## config.mk

```make
export PLATFORM = ihp-sg13g2
export DESIGN_NAME = fe_prefetch_unit_flat
export DESIGN_NICKNAME = d
export VERILOG_FILES = /design/src/rtl/fe_prefetch_unit_pkg.sv /design/src/rtl/fe_prefetch_unit_if.sv /design/src/rtl/fe_prefetch_unit_queue.sv /design/src/rtl/fe_prefetch_unit.sv /design/src/flat_wrapper.sv
export SDC_FILE = /design/constraint.sdc
export NUM_CORES = 1
export LEC_CHECK = 0
export BUFFER_PORTS_ARGS = -buffer_cell sg13g2_buf_2
export CAP_MARGIN = 20
export CORE_MARGIN = 24
export CORE_UTILIZATION = 40
export DETAILED_ROUTE_END_ITERATION = 10
export HOLD_SLACK_MARGIN = 0.12
export MAX_ROUTING_LAYER = Metal4
export PLACE_DENSITY = 0.65
export SETUP_SLACK_MARGIN = 0.1
export SLEW_MARGIN = 15
export SYNTH_ARGS = -nofsm -noshare
export SYNTH_HDL_FRONTEND = slang
export SYNTH_SLANG_ARGS = --single-unit
export TNS_END_PERCENT = 5
```

## constraint.sdc

```tcl
create_clock -name clk -period 1.6 [get_ports clk]
set_input_delay 0.08 -clock clk [delete_from_list [all_inputs] [get_ports clk]]
set_output_delay 0.08 -clock clk [all_outputs]
set_load 0.05 [all_outputs]
```

## src/rtl/fe_prefetch_unit_pkg.sv

```systemverilog
// Shared defaults and types for the prefetching fetch unit and its users.
package fe_prefetch_unit_pkg;

  localparam int              FE_DATA_W   = 16;
  localparam int              FE_ADDR_W   = 16;
  localparam int              FE_DEPTH    = 4;
  localparam logic [15:0]     FE_RESET_PC = 16'h0000;
  localparam int              FE_PC_STEP  = 1;

  // Fetch hold state; FULL/EMPTY are derived from the queue count instead.
  typedef enum logic {
    ST_RUN  = 1'b0,
    ST_HOLD = 1'b1
  } fe_hold_state_e;

  // Width of an occupancy counter able to hold 0..depth inclusive.
  function automatic int fe_count_w(input int depth);
    return $clog2(depth) + 1;
  endfunction

endpackage

```

## src/rtl/fe_prefetch_unit_if.sv

```systemverilog
// Memory-side and decode-side bus of the fetch unit.
//
// Handshake rules:
//   memory : a word moves when o_req && i_rdy on a rising edge; i_data is
//            valid in that cycle and is tagged with o_addr. o_req never
//            depends combinationally on i_rdy or i_take.
//   decode : the head word is consumed when o_rdy && i_take on a rising edge;
//            i_take while o_rdy is low has no effect.
interface fe_prefetch_unit_if #(
  parameter int DATA_W = 16,
  parameter int ADDR_W = 16
);
  logic              o_req;
  logic [ADDR_W-1:0] o_addr;
  logic              i_rdy;
  logic [DATA_W-1:0] i_data;
  logic              o_rdy;
  logic [DATA_W-1:0] o_reg;
  logic [ADDR_W-1:0] o_pc;
  logic              i_take;

  modport master (
    output o_req, o_addr, o_rdy, o_reg, o_pc,
    input  i_rdy, i_data, i_take
  );

  modport slave (
    input  o_req, o_addr, o_rdy, o_reg, o_pc,
    output i_rdy, i_data, i_take
  );
endinterface

```

## src/rtl/fe_prefetch_unit_queue.sv

```systemverilog
// Circular buffer of tagged instruction words with synchronous flush.
module fe_prefetch_unit_queue #(
  parameter int W     = 32,
  parameter int DEPTH = 4
) (
  input  logic                     clk,
  input  logic                     rst,
  input  logic                     flush,
  input  logic                     push,
  input  logic [W-1:0]             push_data,
  input  logic                     pop,
  output logic [W-1:0]             head,
  output logic [$clog2(DEPTH):0]   count
);
  localparam int PW = $clog2(DEPTH);
  localparam int CW = PW + 1;

  logic [W-1:0]  mem_q [DEPTH];
  logic [W-1:0]  mem_d [DEPTH];
  logic [PW-1:0] head_q, head_d, tail_q, tail_d;
  logic [CW-1:0] count_q, count_d;
  logic          push_ok, pop_ok;

  // Pointers wrap naturally; count tells full from empty.
  assign push_ok = push && (count_q < CW'(DEPTH));
  assign pop_ok  = pop && (count_q != '0);
  assign head    = mem_q[head_q];
  assign count   = count_q;

  // Next-state for storage, pointers and occupancy; flush empties the queue.
  always_comb begin
    mem_d   = mem_q;
    head_d  = head_q;
    tail_d  = tail_q;
    count_d = count_q;
    if (flush) begin
      head_d  = '0;
      tail_d  = '0;
      count_d = '0;
    end else begin
      if (push_ok) begin
        mem_d[tail_q] = push_data;
        tail_d        = tail_q + 1'b1;
      end
      if (pop_ok) begin
        head_d = head_q + 1'b1;
      end
      count_d = count_q + CW'(push_ok) - CW'(pop_ok);
    end
  end

  // State registers; reset clears storage so the head reads zero.
  always_ff @(posedge clk) begin
    if (rst) begin
      for (int i = 0; i < DEPTH; i++) mem_q[i] <= '0;
      head_q  <= '0;
      tail_q  <= '0;
      count_q <= '0;
    end else begin
      for (int i = 0; i < DEPTH; i++) mem_q[i] <= mem_d[i];
      head_q  <= head_d;
      tail_q  <= tail_d;
      count_q <= count_d;
    end
  end

endmodule

```

## src/rtl/fe_prefetch_unit.sv

```systemverilog
// Instruction fetch unit: fetch PC, sticky hold, redirect, prefetch queue.
module fe_prefetch_unit
  import fe_prefetch_unit_pkg::*;
#(
  parameter int                DATA_W   = FE_DATA_W,
  parameter int                ADDR_W   = FE_ADDR_W,
  parameter int                DEPTH    = FE_DEPTH,
  parameter logic [ADDR_W-1:0] RESET_PC = ADDR_W'(FE_RESET_PC),
  parameter int                PC_STEP  = FE_PC_STEP
) (
  input  logic                          clk,
  input  logic                          a_rst,
  input  logic                          i_hold,
  input  logic                          i_hold_clr,
  input  logic                          i_redirect,
  input  logic [ADDR_W-1:0]             i_target,
  fe_prefetch_unit_if.master            fe,
  output logic [fe_count_w(DEPTH)-1:0]  o_count,
  output fe_hold_state_e                o_dbg_state
);
  localparam int CW = fe_count_w(DEPTH);
  localparam int EW = DATA_W + ADDR_W;

  fe_hold_state_e    state_q, state_d;
  logic [ADDR_W-1:0] pc_q, pc_d;
  logic [CW-1:0]     count;
  logic [EW-1:0]     head;
  logic              not_full, xfer, push, pop;

  // Request only from registered state and reset; redirect kills the push/pop.
  assign not_full    = count < CW'(DEPTH);
  assign fe.o_req    = !a_rst && (state_q == ST_RUN) && not_full;
  assign xfer        = fe.o_req && fe.i_rdy;
  assign push        = xfer && !i_redirect;
  assign pop         = fe.i_take && fe.o_rdy && !i_redirect;
  assign fe.o_addr   = pc_q;
  assign fe.o_rdy    = (count != '0);
  assign fe.o_reg    = head[EW-1:ADDR_W];
  assign fe.o_pc     = head[ADDR_W-1:0];
  assign o_count     = count;
  assign o_dbg_state = state_q;

  // Fetch PC and hold flag next state; redirect wins, hold clear beats set.
  always_comb begin
    pc_d    = pc_q;
    state_d = state_q;
    if (i_redirect) begin
      pc_d = i_target;
    end else if (xfer) begin
      pc_d = pc_q + ADDR_W'(PC_STEP);
    end
    if (i_hold_clr) begin
      state_d = ST_RUN;
    end else if (i_hold) begin
      state_d = ST_HOLD;
    end
  end

  // Fetch PC and hold state registers.
  always_ff @(posedge clk) begin
    if (a_rst) begin
      pc_q    <= RESET_PC;
      state_q <= ST_RUN;
    end else begin
      pc_q    <= pc_d;
      state_q <= state_d;
    end
  end

  fe_prefetch_unit_queue #(
    .W     (EW),
    .DEPTH (DEPTH)
  ) u_queue (
    .clk       (clk),
    .rst       (a_rst),
    .flush     (i_redirect),
    .push      (push),
    .push_data ({fe.i_data, pc_q}),
    .pop       (pop),
    .head      (head),
    .count     (count)
  );

endmodule
```

## src/flat_wrapper.sv

```systemverilog
// flat-port wrapper written by rule: the top's interface ports become plain ports
module fe_prefetch_unit_flat import fe_prefetch_unit_pkg::*;
#(
  parameter int                DATA_W   = FE_DATA_W,
  parameter int                ADDR_W   = FE_ADDR_W,
  parameter int                DEPTH    = FE_DEPTH,
  parameter logic [ADDR_W-1:0] RESET_PC = ADDR_W'(FE_RESET_PC),
  parameter int                PC_STEP  = FE_PC_STEP
)
  (clk, a_rst, i_hold, i_hold_clr, i_redirect, i_target, o_count, o_dbg_state, fe_o_req, fe_o_addr, fe_o_rdy, fe_o_reg, fe_o_pc, fe_i_rdy, fe_i_data, fe_i_take);
  fe_prefetch_unit_if #(.DATA_W(DATA_W), .ADDR_W(ADDR_W)) fe_i ();
  input  logic clk;
  input  logic a_rst;
  input  logic i_hold;
  input  logic i_hold_clr;
  input  logic i_redirect;
  input  logic [ADDR_W-1:0] i_target;
  output logic [fe_count_w(DEPTH)-1:0] o_count;
  output fe_hold_state_e o_dbg_state;
  output wire logic [$bits(fe_i.o_req)-1:0] fe_o_req;
  output wire logic [$bits(fe_i.o_addr)-1:0] fe_o_addr;
  output wire logic [$bits(fe_i.o_rdy)-1:0] fe_o_rdy;
  output wire logic [$bits(fe_i.o_reg)-1:0] fe_o_reg;
  output wire logic [$bits(fe_i.o_pc)-1:0] fe_o_pc;
  input wire logic [$bits(fe_i.i_rdy)-1:0] fe_i_rdy;
  input wire logic [$bits(fe_i.i_data)-1:0] fe_i_data;
  input wire logic [$bits(fe_i.i_take)-1:0] fe_i_take;
  assign fe_o_req = fe_i.o_req;
  assign fe_o_addr = fe_i.o_addr;
  assign fe_o_rdy = fe_i.o_rdy;
  assign fe_o_reg = fe_i.o_reg;
  assign fe_o_pc = fe_i.o_pc;
  assign fe_i.i_rdy = fe_i_rdy;
  assign fe_i.i_data = fe_i_data;
  assign fe_i.i_take = fe_i_take;
  fe_prefetch_unit #(.DATA_W(DATA_W), .ADDR_W(ADDR_W), .DEPTH(DEPTH), .RESET_PC(RESET_PC), .PC_STEP(PC_STEP)) u_core (.clk(clk), .a_rst(a_rst), .i_hold(i_hold), .i_hold_clr(i_hold_clr), .i_redirect(i_redirect), .i_target(i_target), .fe(fe_i), .o_count(o_count), .o_dbg_state(o_dbg_state));
endmodule
```

==> impl_metrics.py, run 1 <==
metrics = {
    "outcome": {
        "violations": "fanout limit",
        "status": "finished with violations",
    },
    "clocking": {
        "cts_sinks": 152,
        "clock_latency_ns": 0.37,
        "cts_buffers": 49,
        "cts_buffer_depth": 3,
        "h-tree-depth": 5,
        "path_clk_slew_ns": 0.02,
        "root_buffer": "buf_8",
        "cts_tree": "built",
    },
    "timing": {
        "finClkSkew_ns": 0.00295,
        "min_period_ns": 1.45,
        "max_freq_ghz": 0.691,
        "tightest_slew_ns": 0.345,
        "drv_slew": 0,
        "slew_headroom_pct": 86.2,
        "hold_viol_final": 0,
        "drv_fanout": 1,
        "fin_tns_setup_ns": 0,
        "period_share_pct": 90.4,
        "setup_viol": 0,
        "whs_ns": 0.255,
        "rsz0062_at_grt": "true",
    },
    "routing": {
        "totalWireLength_mm": 30.8,
        "drt_iter0_drc": 228,
        "vias": 6150,
        "wl_metal3_mm": 14.2,
        "wl_metal4_microns": 205,
        "vias_per_cell": 5.35,
        "wirelength_metal2_mm": 16.4,
        "detail_route.wl_per_cell_microns": 26.8,
        "drtAntennaViolNets": 0,
        "drc": 0,
        "dr.pass1.iters": 4,
    },
    "floorplan": {
        "taps": 0,
        "coreArea_sq_um": 36600,
        "fp.dieArea_sq_um": 58500,
        "start_util_pct": 41.1,
        "io_pins": 93,
        "dieWidth_microns": 242,
        "fp-row-count": 50,
        "die_y_microns": 242,
    },
    "yosys": {
        "ys_seq_elements": 152,
        "synth_mux_area_share_pct": 8.11,
        "yosysWarnings": 1,
        "netlist_instances": 770,
        "yosysSeqAreaShare_pct": 49.5,
        "synth_xor_area_share_pct": 2.12,
        "synth_comb_area_leader": "simple AND/OR/NAND/NOR gates",
        "netlist_area_sq_um": 15000,
        "synthSimpleGateAreaFrac_pct": 19.3,
        "synth_compound_area_share_pct": 14.0,
        "syn_area_per_cell_sq_um": 19.5,
        "yosysUniqueCellTypes": 27,
    },
    "place": {
        "numPortBuffers": 92,
        "dp_hpwl_mm": 22.8,
        "gp_congestion": 0.633,
    },
    "worst_setup_path": {
        "critPathKind": "reg -> out",
        "rr_endpoint": "u_core.fe.o_addr[14]",
        "cp-start-kind": "flip-flop",
        "arrival_ns": 1.37,
        "worst_setup_path_end_kind": "output pin",
        "path_max_fanout": 8,
        "r2r-start": "u_core.u_queue.count[2]",
        "r2r_slack_ns": 0.15,
        "startpoint": "u_core.u_queue.head_q[1]",
        "cp.required_ns": 1.52,
        "r2r_cells": 7,
    },
    "global_routing": {
        "grt_overflow_total": 0,
        "grt_antenna_before_repair": 0,
        "grt_pass1_wl_mm": 47.9,
        "globalRouteTotalUtil_pct": 9.90,
        "grt_pass1_vias": 6820,
        "grt_max_degree": 17,
    },
    "finish": {
        "nNetsFinal": 1183,
        "multi_input_area_sq_um": 6540,
        "syn2layout_area_growth_pct": 28.1,
        "n_antenna_cell": 0,
        "drive_above_1_share_pct": 36.9,
        "final_common_cell": "nand2_1",
        "seq_area_sq_um": 7450,
        "fillers": 1995,
        "post-route-util_pct": 52.7,
        "final_cell_mix": "nand2_1, tiehi, dfrbpq_1, nand2_2, a21oi_2",
    },
    "hold_path": {
        "hold_end": "u_core.o_dbg_state",
        "hp-start": "i_hold",
        "worstHoldPathType": "in -> reg",
        "hold_depth": 4,
    },
    "power_and_ir_drop": {
        "powerDensity_nw_per_um2": 523,
        "peakVddDrop_mv": 19.9,
        "leakagePower_nw": 1210,
    },
    "run": {
        "max_cap_violations": 0,
    },
}
==> routing by layer <==
layer	GRT usage (%)	vias to the layer above	share of wire (%)
Metal1	-	3345	-
Metal2	17.1	2761	53
Metal3	12.0	44	46
Metal4	0	0	0.67
Metal5	-	-	0
==> power by group <==
group	switching [mW]	total [mW]	internal, mW
clock	1.33	4.30	2.98
combinational	0.336	0.526	0.190
sequential	0.0343	5.24	5.21
==> Yosys cell counts <==
library cell / count / area (sq um)
dfrbpq_1: 152 / 7450
a21oi_2: 120 / 1740
tiehi: 1 / 7.26
nor2_1: 8 / 58.1
nor2b_1: 1 / 9.07
and4_1: 2 / 29.0
xnor2_1: 16 / 232
or3_1: 1 / 12.7
inv_1: 10 / 54.4
nor3_2: 1 / 16.3
nand3_1: 9 / 81.6
xor2_1: 6 / 87.1
nor4_2: 5 / 109
buf_4: 9 / 131
inv_8: 1 / 18.1
buf_8: 20 / 472
o21ai_1: 13 / 118
a21oi_1: 27 / 245
buf_2: 11 / 99.8
mux4_1: 32 / 1220
nand2_1: 153 / 1110
and2_1: 1 / 9.07
nor3_1: 4 / 36.3
nand2_2: 121 / 1320
nand4_1: 7 / 76.2
nor4_1: 3 / 32.7
buf_1: 36 / 261
==> worst max-delay path, stage by stage, from the launching register on <==
cell and delay [ns]:
dfrbpq_2 0.27, buf_2 0.26, mux4_1 0.31, buf_2 0.15
==> through the flow <==
stage / instance area [sq um] / instances / power [mW] / worst slack (ns)
6_report: 19300 / 1150 / 10.1 / 0.154
5_1_grt: 19300 / 1150 / 10.3 / 0.0608
4_1_cts: 19200 / 1142 / 10.1 / 0.0926
3_5_place_dp: 16900 / 1040 / 5.74 / 0.149
3_3_place_gp: 16900 / 1040 / 5.74 / 0.173
2_1_floorplan: 16100 / 921 / 5.61 / 0.140
==> worst max path at each step <==
stage | endpoint | slack, ns | cells after the start
6_report | fe_o_pc[1] | 0.15 | 3
4_1_cts | fe_o_reg[15] | 0.09 | 3
3_5_place_dp | u_core.fe.o_addr[13] | 0.15 | 7
3_3_place_gp | u_core.u_queue.mem_q[51] | 0.17 | 6
2_1_floorplan | u_core.u_queue.mem_q[47] | 0.14 | 9
5_1_grt | u_core.fe.o_addr[15] | 0.06 | 7
==> logic make-up after synthesis <==
family	count (synthesis)
AND/OR/NAND/NOR	316
AO/OA/AOI/OAI	160
flip-flops	152
buffers and inverters	87
multiplexers	32
XOR/XNOR	22
other	1
==> layout make-up <==
class,instances,area share [%]
multi-input combinational,530,34.0
inverter,11,0.377
clock buffer,49,7.81
clock inverter,8,0.226
tie,152,5.73
timing repair buffer,248,13.2
sequential,152,38.7
==> state kept, by name, summed over array words and instances (netlist names) <==
name                   count
u_core.u_queue.count       3
u_core.u_queue.mem_q     128
u_core.u_queue.tail_q      2
u_core.o_dbg_state         1
u_core.u_queue.head_q      2
u_core.fe.o_addr          16
==> timing repair <==
action | 4_1_cts | 5_1_grt
gates resized for setup | 3 | 4
setup endpoints to repair | 26 | 71
endpoints found under the hold margin | 105 | 0
setup buffers | 0 | 8
pin swaps | 0 | 1
hold buffers | 45 | 0
(Power assumes the default switching activity.)
==> inputs of run 2 (changes only) <==
==> constraint.sdc (replaced) <==
create_clock -name clk -period 1.6 [get_ports clk]
set_input_delay 0.24 -clock clk [delete_from_list [all_inputs] [get_ports clk]]
set_output_delay 0.24 -clock clk [all_outputs]
set_load 0.05 [all_outputs]
==> impl_metrics.py, run 2 (synthesized netlist as in run 1, its figures left out) <==
metrics = {
    "hold_path": {
        "worstHoldPathType": "in -> reg",
        "hold_depth": 4,
        "hold_end": "u_core.u_queue.tail_q[0]",
        "hp-start": "i_redirect",
    },
    "floorplan": {
        "fp-row-count": 50,
        "io_pins": 93,
        "die_y_microns": 242,
        "start_util_pct": 41.1,
        "coreArea_sq_um": 36600,
        "dieWidth_microns": 242,
        "fp.dieArea_sq_um": 58500,
        "taps": 0,
    },
    "clocking": {
        "cts_buffer_depth": 3,
        "clock_latency_ns": 0.38,
        "path_clk_slew_ns": 0.02,
        "cts_tree": "built",
        "cts_buffers": 49,
        "root_buffer": "buf_8",
        "cts_sinks": 152,
        "h-tree-depth": 5,
    },
    "outcome": {
        "status": "finished with violations",
        "violations": "fanout limit",
    },
    "finish": {
        "largest-register": "u_core.u_queue.mem_q",
        "drive_above_1_share_pct": 38.5,
        "final_cell_mix": "nand2_1, tiehi, dfrbpq_1, nand2_2, a21oi_2",
        "final_common_cell": "nand2_1",
        "nNetsFinal": 1170,
        "largest_reg_flops": 128,
        "seq_area_sq_um": 7450,
        "multi_input_area_sq_um": 6540,
        "syn2layout_area_growth_pct": 28.5,
        "n_antenna_cell": 0,
        "fillers": 2055,
    },
    "timing": {
        "drv_fanout": 1,
        "whs_ns": 0.165,
        "min_period_ns": 1.48,
        "drv_slew": 0,
        "setup_viol": 0,
        "rsz0062_at_grt": "true",
        "tightest_slew_ns": 0.315,
        "fin_tns_setup_ns": 0,
        "period_share_pct": 92.4,
        "slew_headroom_pct": 87.5,
        "finClkSkew_ns": 0.0114,
        "max_freq_ghz": 0.676,
        "hold_viol_final": 0,
    },
    "routing": {
        "wl_metal3_mm": 14.3,
        "drc": 0,
        "vias": 6116,
        "wirelength_metal2_mm": 15.7,
        "vias_per_cell": 5.38,
        "wl_metal4_microns": 299,
        "dr.pass1.iters": 4,
        "drt_iter0_drc": 195,
        "totalWireLength_mm": 30.3,
        "drtAntennaViolNets": 0,
        "detail_route.wl_per_cell_microns": 26.7,
    },
    "worst_setup_path": {
        "path_cells": "buf_1 -> nand3_1 -> nor3_1 -> xnor2_1 -> o21ai_1 -> and2_1 -> dlygate4sd3_1",
        "crit_buf_inv": 2,
        "r2r-start": "u_core.fe.o_addr[1]",
        "critPathKind": "reg -> reg",
        "path_max_fanout": 6,
        "r2r_cells": 7,
        "cp_slowest_cell": "dlygate4sd3_1",
        "rr_endpoint": "u_core.fe.o_addr[3]",
        "arrival_ns": 1.74,
        "cp.required_ns": 1.86,
        "cp-start-kind": "flip-flop",
        "crit_path_max_incr_delay_ns": 0.36,
        "worst_setup_path_end_kind": "flip-flop",
        "critPathTopFamily": "buffers and inverters",
        "r2r_slack_ns": 0.12,
    },
    "place": {
        "dp_hpwl_mm": 22.4,
        "gp_congestion": 0.630,
        "numPortBuffers": 92,
    },
    "global_routing": {
        "grt_antenna_before_repair": 0,
        "globalRouteTotalUtil_pct": 9.76,
        "grt_pass1_vias": 6837,
        "grt_pass1_wl_mm": 47.3,
        "grt_overflow_total": 0,
        "grt_max_degree": 17,
    },
    "power_and_ir_drop": {
        "peakVddDrop_mv": 23.9,
        "leakagePower_nw": 1200,
        "powerDensity_nw_per_um2": 521,
    },
    "run": {
        "max_cap_violations": 0,
    },
}
run 2: how the worst max path moves through the flow:
stage,startpoint,end,slack [ns],cells after the start
final,u_core.fe.o_addr[1],u_core.fe.o_addr[3],0.12,7
after global routing,u_core.u_queue.count[2],u_core.u_queue.mem_q[70],0.05,8
after CTS,u_core.u_queue.head_q[0],fe_o_reg[1],0.07,3
after detailed placement,a_rst,u_core.fe.o_addr[14],0.07,8
after global placement,a_rst,u_core.u_queue.mem_q[63],0.10,6
after floorplan,u_core.u_queue.count[2],u_core.u_queue.mem_q[47],0.14,9
run 2: final cells by class:
type	count	share of cell area, %
Clock buffer	49	7.79
Clock inverter	8	0.225
Inverter	11	0.376
Multi-Input combinational cell	530	33.9
Sequential cell	152	38.6
Tie cell	152	5.71
Timing Repair Buffer	235	13.5
run 2: report_power, final:
| group | switching [mW] | internal (mW) |
|---|---|---|
| clock | 1.32 | 2.98 |
| sequential | 0.0330 | 5.21 |
| combinational | 0.335 | 0.186 |
| total | 1.69 | 8.37 |
run 2: layer usage:
layer / GRT usage, % / share of wire [%] / up-vias
Metal5: - / 0 / -
Metal4: 0 / 0.99 / 0
Metal3: 12.1 / 47 / 50
Metal2: 16.6 / 52 / 2735
Metal1: - / - / 3331
run 2: through the flow:
stage                     setup WS, ns  utilization, %  std cells  total power, mW  cell area (sq um)
after floorplan                  0.140               -        921             5.61              16100
after global placement           0.101            46.4       1038             5.73              16900
after detailed placement        0.0733            46.4       1038             5.74              16900
after CTS                       0.0707            52.5       1134             10.1              19200
after global routing            0.0531            52.8       1137             10.4              19300
final                            0.121            52.8       1137             10.1              19300
run 2: repair_timing:
| item | CTS | global route |
|---|---|---|
| endpoints found under the hold margin | 82 | 0 |
| hold buffers | 39 | 0 |
| setup endpoints to repair | 30 | 113 |
| pin swaps | 0 | 1 |
| gates resized for setup | 11 | 21 |
| setup buffers | 0 | 3 |
run 2: worst register-to-register path: stages, from the launching register on:
cell and delay (ns):
dfrbpq_1 0.25, buf_1 0.18, nand3_1 0.14, nor3_1 0.16
xnor2_1 0.13, o21ai_1 0.07, and2_1 0.08, dlygate4sd3_1 0.36
==> inputs of run 3 (changes only) <==
--- a/config.mk
+++ b/config.mk
@@ -12,7 +12,7 @@
 export DETAILED_ROUTE_END_ITERATION = 10
 export HOLD_SLACK_MARGIN = 0.12
 export MAX_ROUTING_LAYER = Metal4
-export PLACE_DENSITY = 0.65
+export PLACE_DENSITY = 0.57
 export SETUP_SLACK_MARGIN = 0.1
 export SLEW_MARGIN = 15
 export SYNTH_ARGS = -nofsm -noshare
==> impl_metrics.py, run 3 (synthesized netlist as in run 1, its figures left out) <==
metrics = {
    "routing": {
        "totalWireLength_mm": 30.1,
        "vias_per_cell": 5.33,
        "dr.pass1.iters": 4,
        "drtAntennaViolNets": 0,
        "drt_iter0_drc": 188,
        "vias": 6018,
        "detail_route.wl_per_cell_microns": 26.6,
        "drc": 0,
    },
    "finish": {
        "largest-register": "u_core.u_queue.mem_q",
        "fillers": 2051,
        "final_cell_mix": "nand2_1, tiehi, dfrbpq_1, nand2_2, a21oi_2",
        "drive_above_1_share_pct": 38.8,
        "nNetsFinal": 1163,
        "n_antenna_cell": 0,
        "design_area_sq_um": 19200,
        "largest_reg_flops": 128,
        "finalNonFillerCells": 1130,
        "final_common_cell": "nand2_1",
        "syn2layout_area_growth_pct": 28.0,
        "post-route-util_pct": 52.6,
    },
    "outcome": {
        "status": "finished with violations",
        "violations": "fanout limit",
    },
    "clocking": {
        "clock_latency_ns": 0.37,
        "cts_buffer_depth": 3,
        "root_buffer": "buf_8",
        "h-tree-depth": 5,
        "path_clk_slew_ns": 0.02,
        "cts_sinks": 152,
        "cts_tree": "built",
        "cts_buffers": 49,
    },
    "global_routing": {
        "grt_antenna_before_repair": 0,
        "globalRouteTotalUtil_pct": 9.63,
        "grt_overflow_total": 0,
        "grt_pass1_wl_mm": 46.8,
        "grt_max_degree": 17,
        "grt_use_metal4_pct": 0.0223,
        "busiest_layer": "Metal2",
        "gr-usage-metal3_pct": 12.2,
        "grt_pass1_vias": 6807,
        "grtUsagemetal2_pct": 15.9,
    },
    "worst_setup_path": {
        "rr_endpoint": "u_core.u_queue.mem_q[110]",
        "startpoint": "u_core.u_queue.head_q[1]",
        "r2r-start": "u_core.u_queue.count[2]",
        "arrival_ns": 1.21,
        "critPathKind": "reg -> out",
        "cp-endpoint": "fe_o_pc[1]",
        "path_max_fanout": 8,
        "r2r_cells": 8,
        "worst_setup_path_end_kind": "output pin",
        "cp-start-kind": "flip-flop",
        "r2r_slack_ns": 0.16,
        "cp.required_ns": 1.36,
    },
    "run": {
        "max_cap_violations": 0,
    },
    "place": {
        "dp.cells": 1039,
        "numPortBuffers": 92,
        "place_area_sq_um": 17000,
        "gp_congestion": 0.615,
        "dp_hpwl_mm": 22.4,
    },
    "timing": {
        "hold_viol_final": 0,
        "setup_viol": 0,
        "slew_headroom_pct": 86.3,
        "min_period_ns": 1.45,
        "drv_fanout": 1,
        "whs_ns": 0.141,
        "period_share_pct": 90.7,
        "fin_tns_setup_ns": 0,
        "rsz0062_at_grt": "true",
        "max_freq_ghz": 0.689,
        "drv_slew": 0,
        "finClkSkew_ns": 0.00519,
        "tightest_slew_ns": 0.342,
    },
    "floorplan": {
        "die_y_microns": 242,
        "coreArea_sq_um": 36600,
        "start_util_pct": 41.1,
        "taps": 0,
        "fp.dieArea_sq_um": 58500,
        "io_pins": 93,
        "fp-row-count": 50,
        "dieWidth_microns": 242,
    },
    "power_and_ir_drop": {
        "peakVddDrop_mv": 18.9,
        "powerDensity_nw_per_um2": 522,
        "leakagePower_nw": 1200,
    },
    "hold_path": {
        "worstHoldPathType": "in -> reg",
    },
}
[run 3: cell count changes in the layout (fill, tap and decap cells not counted), sizes merged]
cell	change
buf	-2
dlygate4sd3	-5
[run 3: worst min path at each step]
| stage | start | cells after the start | end |
|---|---|---|---|
| after global routing | fe_i_take | 4 | u_core.u_queue.count[2] |
| after global placement | u_core.u_queue.mem_q[32] | 2 | u_core.u_queue.mem_q[32] |
| final | a_rst | 3 | u_core.fe.o_addr[3] |
| after floorplan | u_core.u_queue.mem_q[63] | 2 | u_core.u_queue.mem_q[63] |
| after CTS | a_rst | 3 | u_core.fe.o_addr[3] |
| after detailed placement | u_core.u_queue.mem_q[32] | 2 | u_core.u_queue.mem_q[32] |
[run 3: critical path, stage by stage (launching register included)]
cell and delay, ns:
dfrbpq_1 0.19, buf_4 0.14, buf_8 0.13, mux4_1 0.27, buf_4 0.12
[run 3: power breakdown]
| group | internal (mW) | switching [mW] |
|---|---|---|
| Sequential | 5.21 | 0.0334 |
| Combinational | 0.180 | 0.330 |
| Clock | 2.98 | 1.32 |
| Total | 8.36 | 1.68 |
[run 3: cell type report]
cell class / count / area, sq um / share of cell area (%)
clock inverter: 8 / 43.5 / 0.226
clock buffer: 49 / 1500 / 7.82
multi-input combinational: 530 / 6540 / 34.0
timing repair buffer: 228 / 2520 / 13.1
sequential: 152 / 7450 / 38.7
tie: 152 / 1100 / 5.73
inverter: 11 / 72.6 / 0.377
[run 3: per-stage QoR]
| step | power, mW | worst slack (ns) |
|---|---|---|
| 2_1_floorplan | 5.61 | 0.140 |
| 3_3_place_gp | 5.74 | 0.0813 |
| 3_5_place_dp | 5.74 | 0.0608 |
| 4_1_cts | 10.1 | 0.0330 |
| 5_1_grt | 10.3 | 0.0603 |
| 6_report | 10.0 | 0.149 |
[run 3: metal layers]
layer	wire, microns	share of wire [%]
Metal4	104	0.35
Metal2	15500	51
Metal3	14500	48
Metal5	0	0
[run 3: timing repair]
item / 4_1_cts / 5_1_grt
hold endpoints to repair: 81 / 0
hold buffers: 34 / 0
setup endpoints to repair: 32 / 93
setup buffers: 0 / 0
resized for setup: 8 / 19
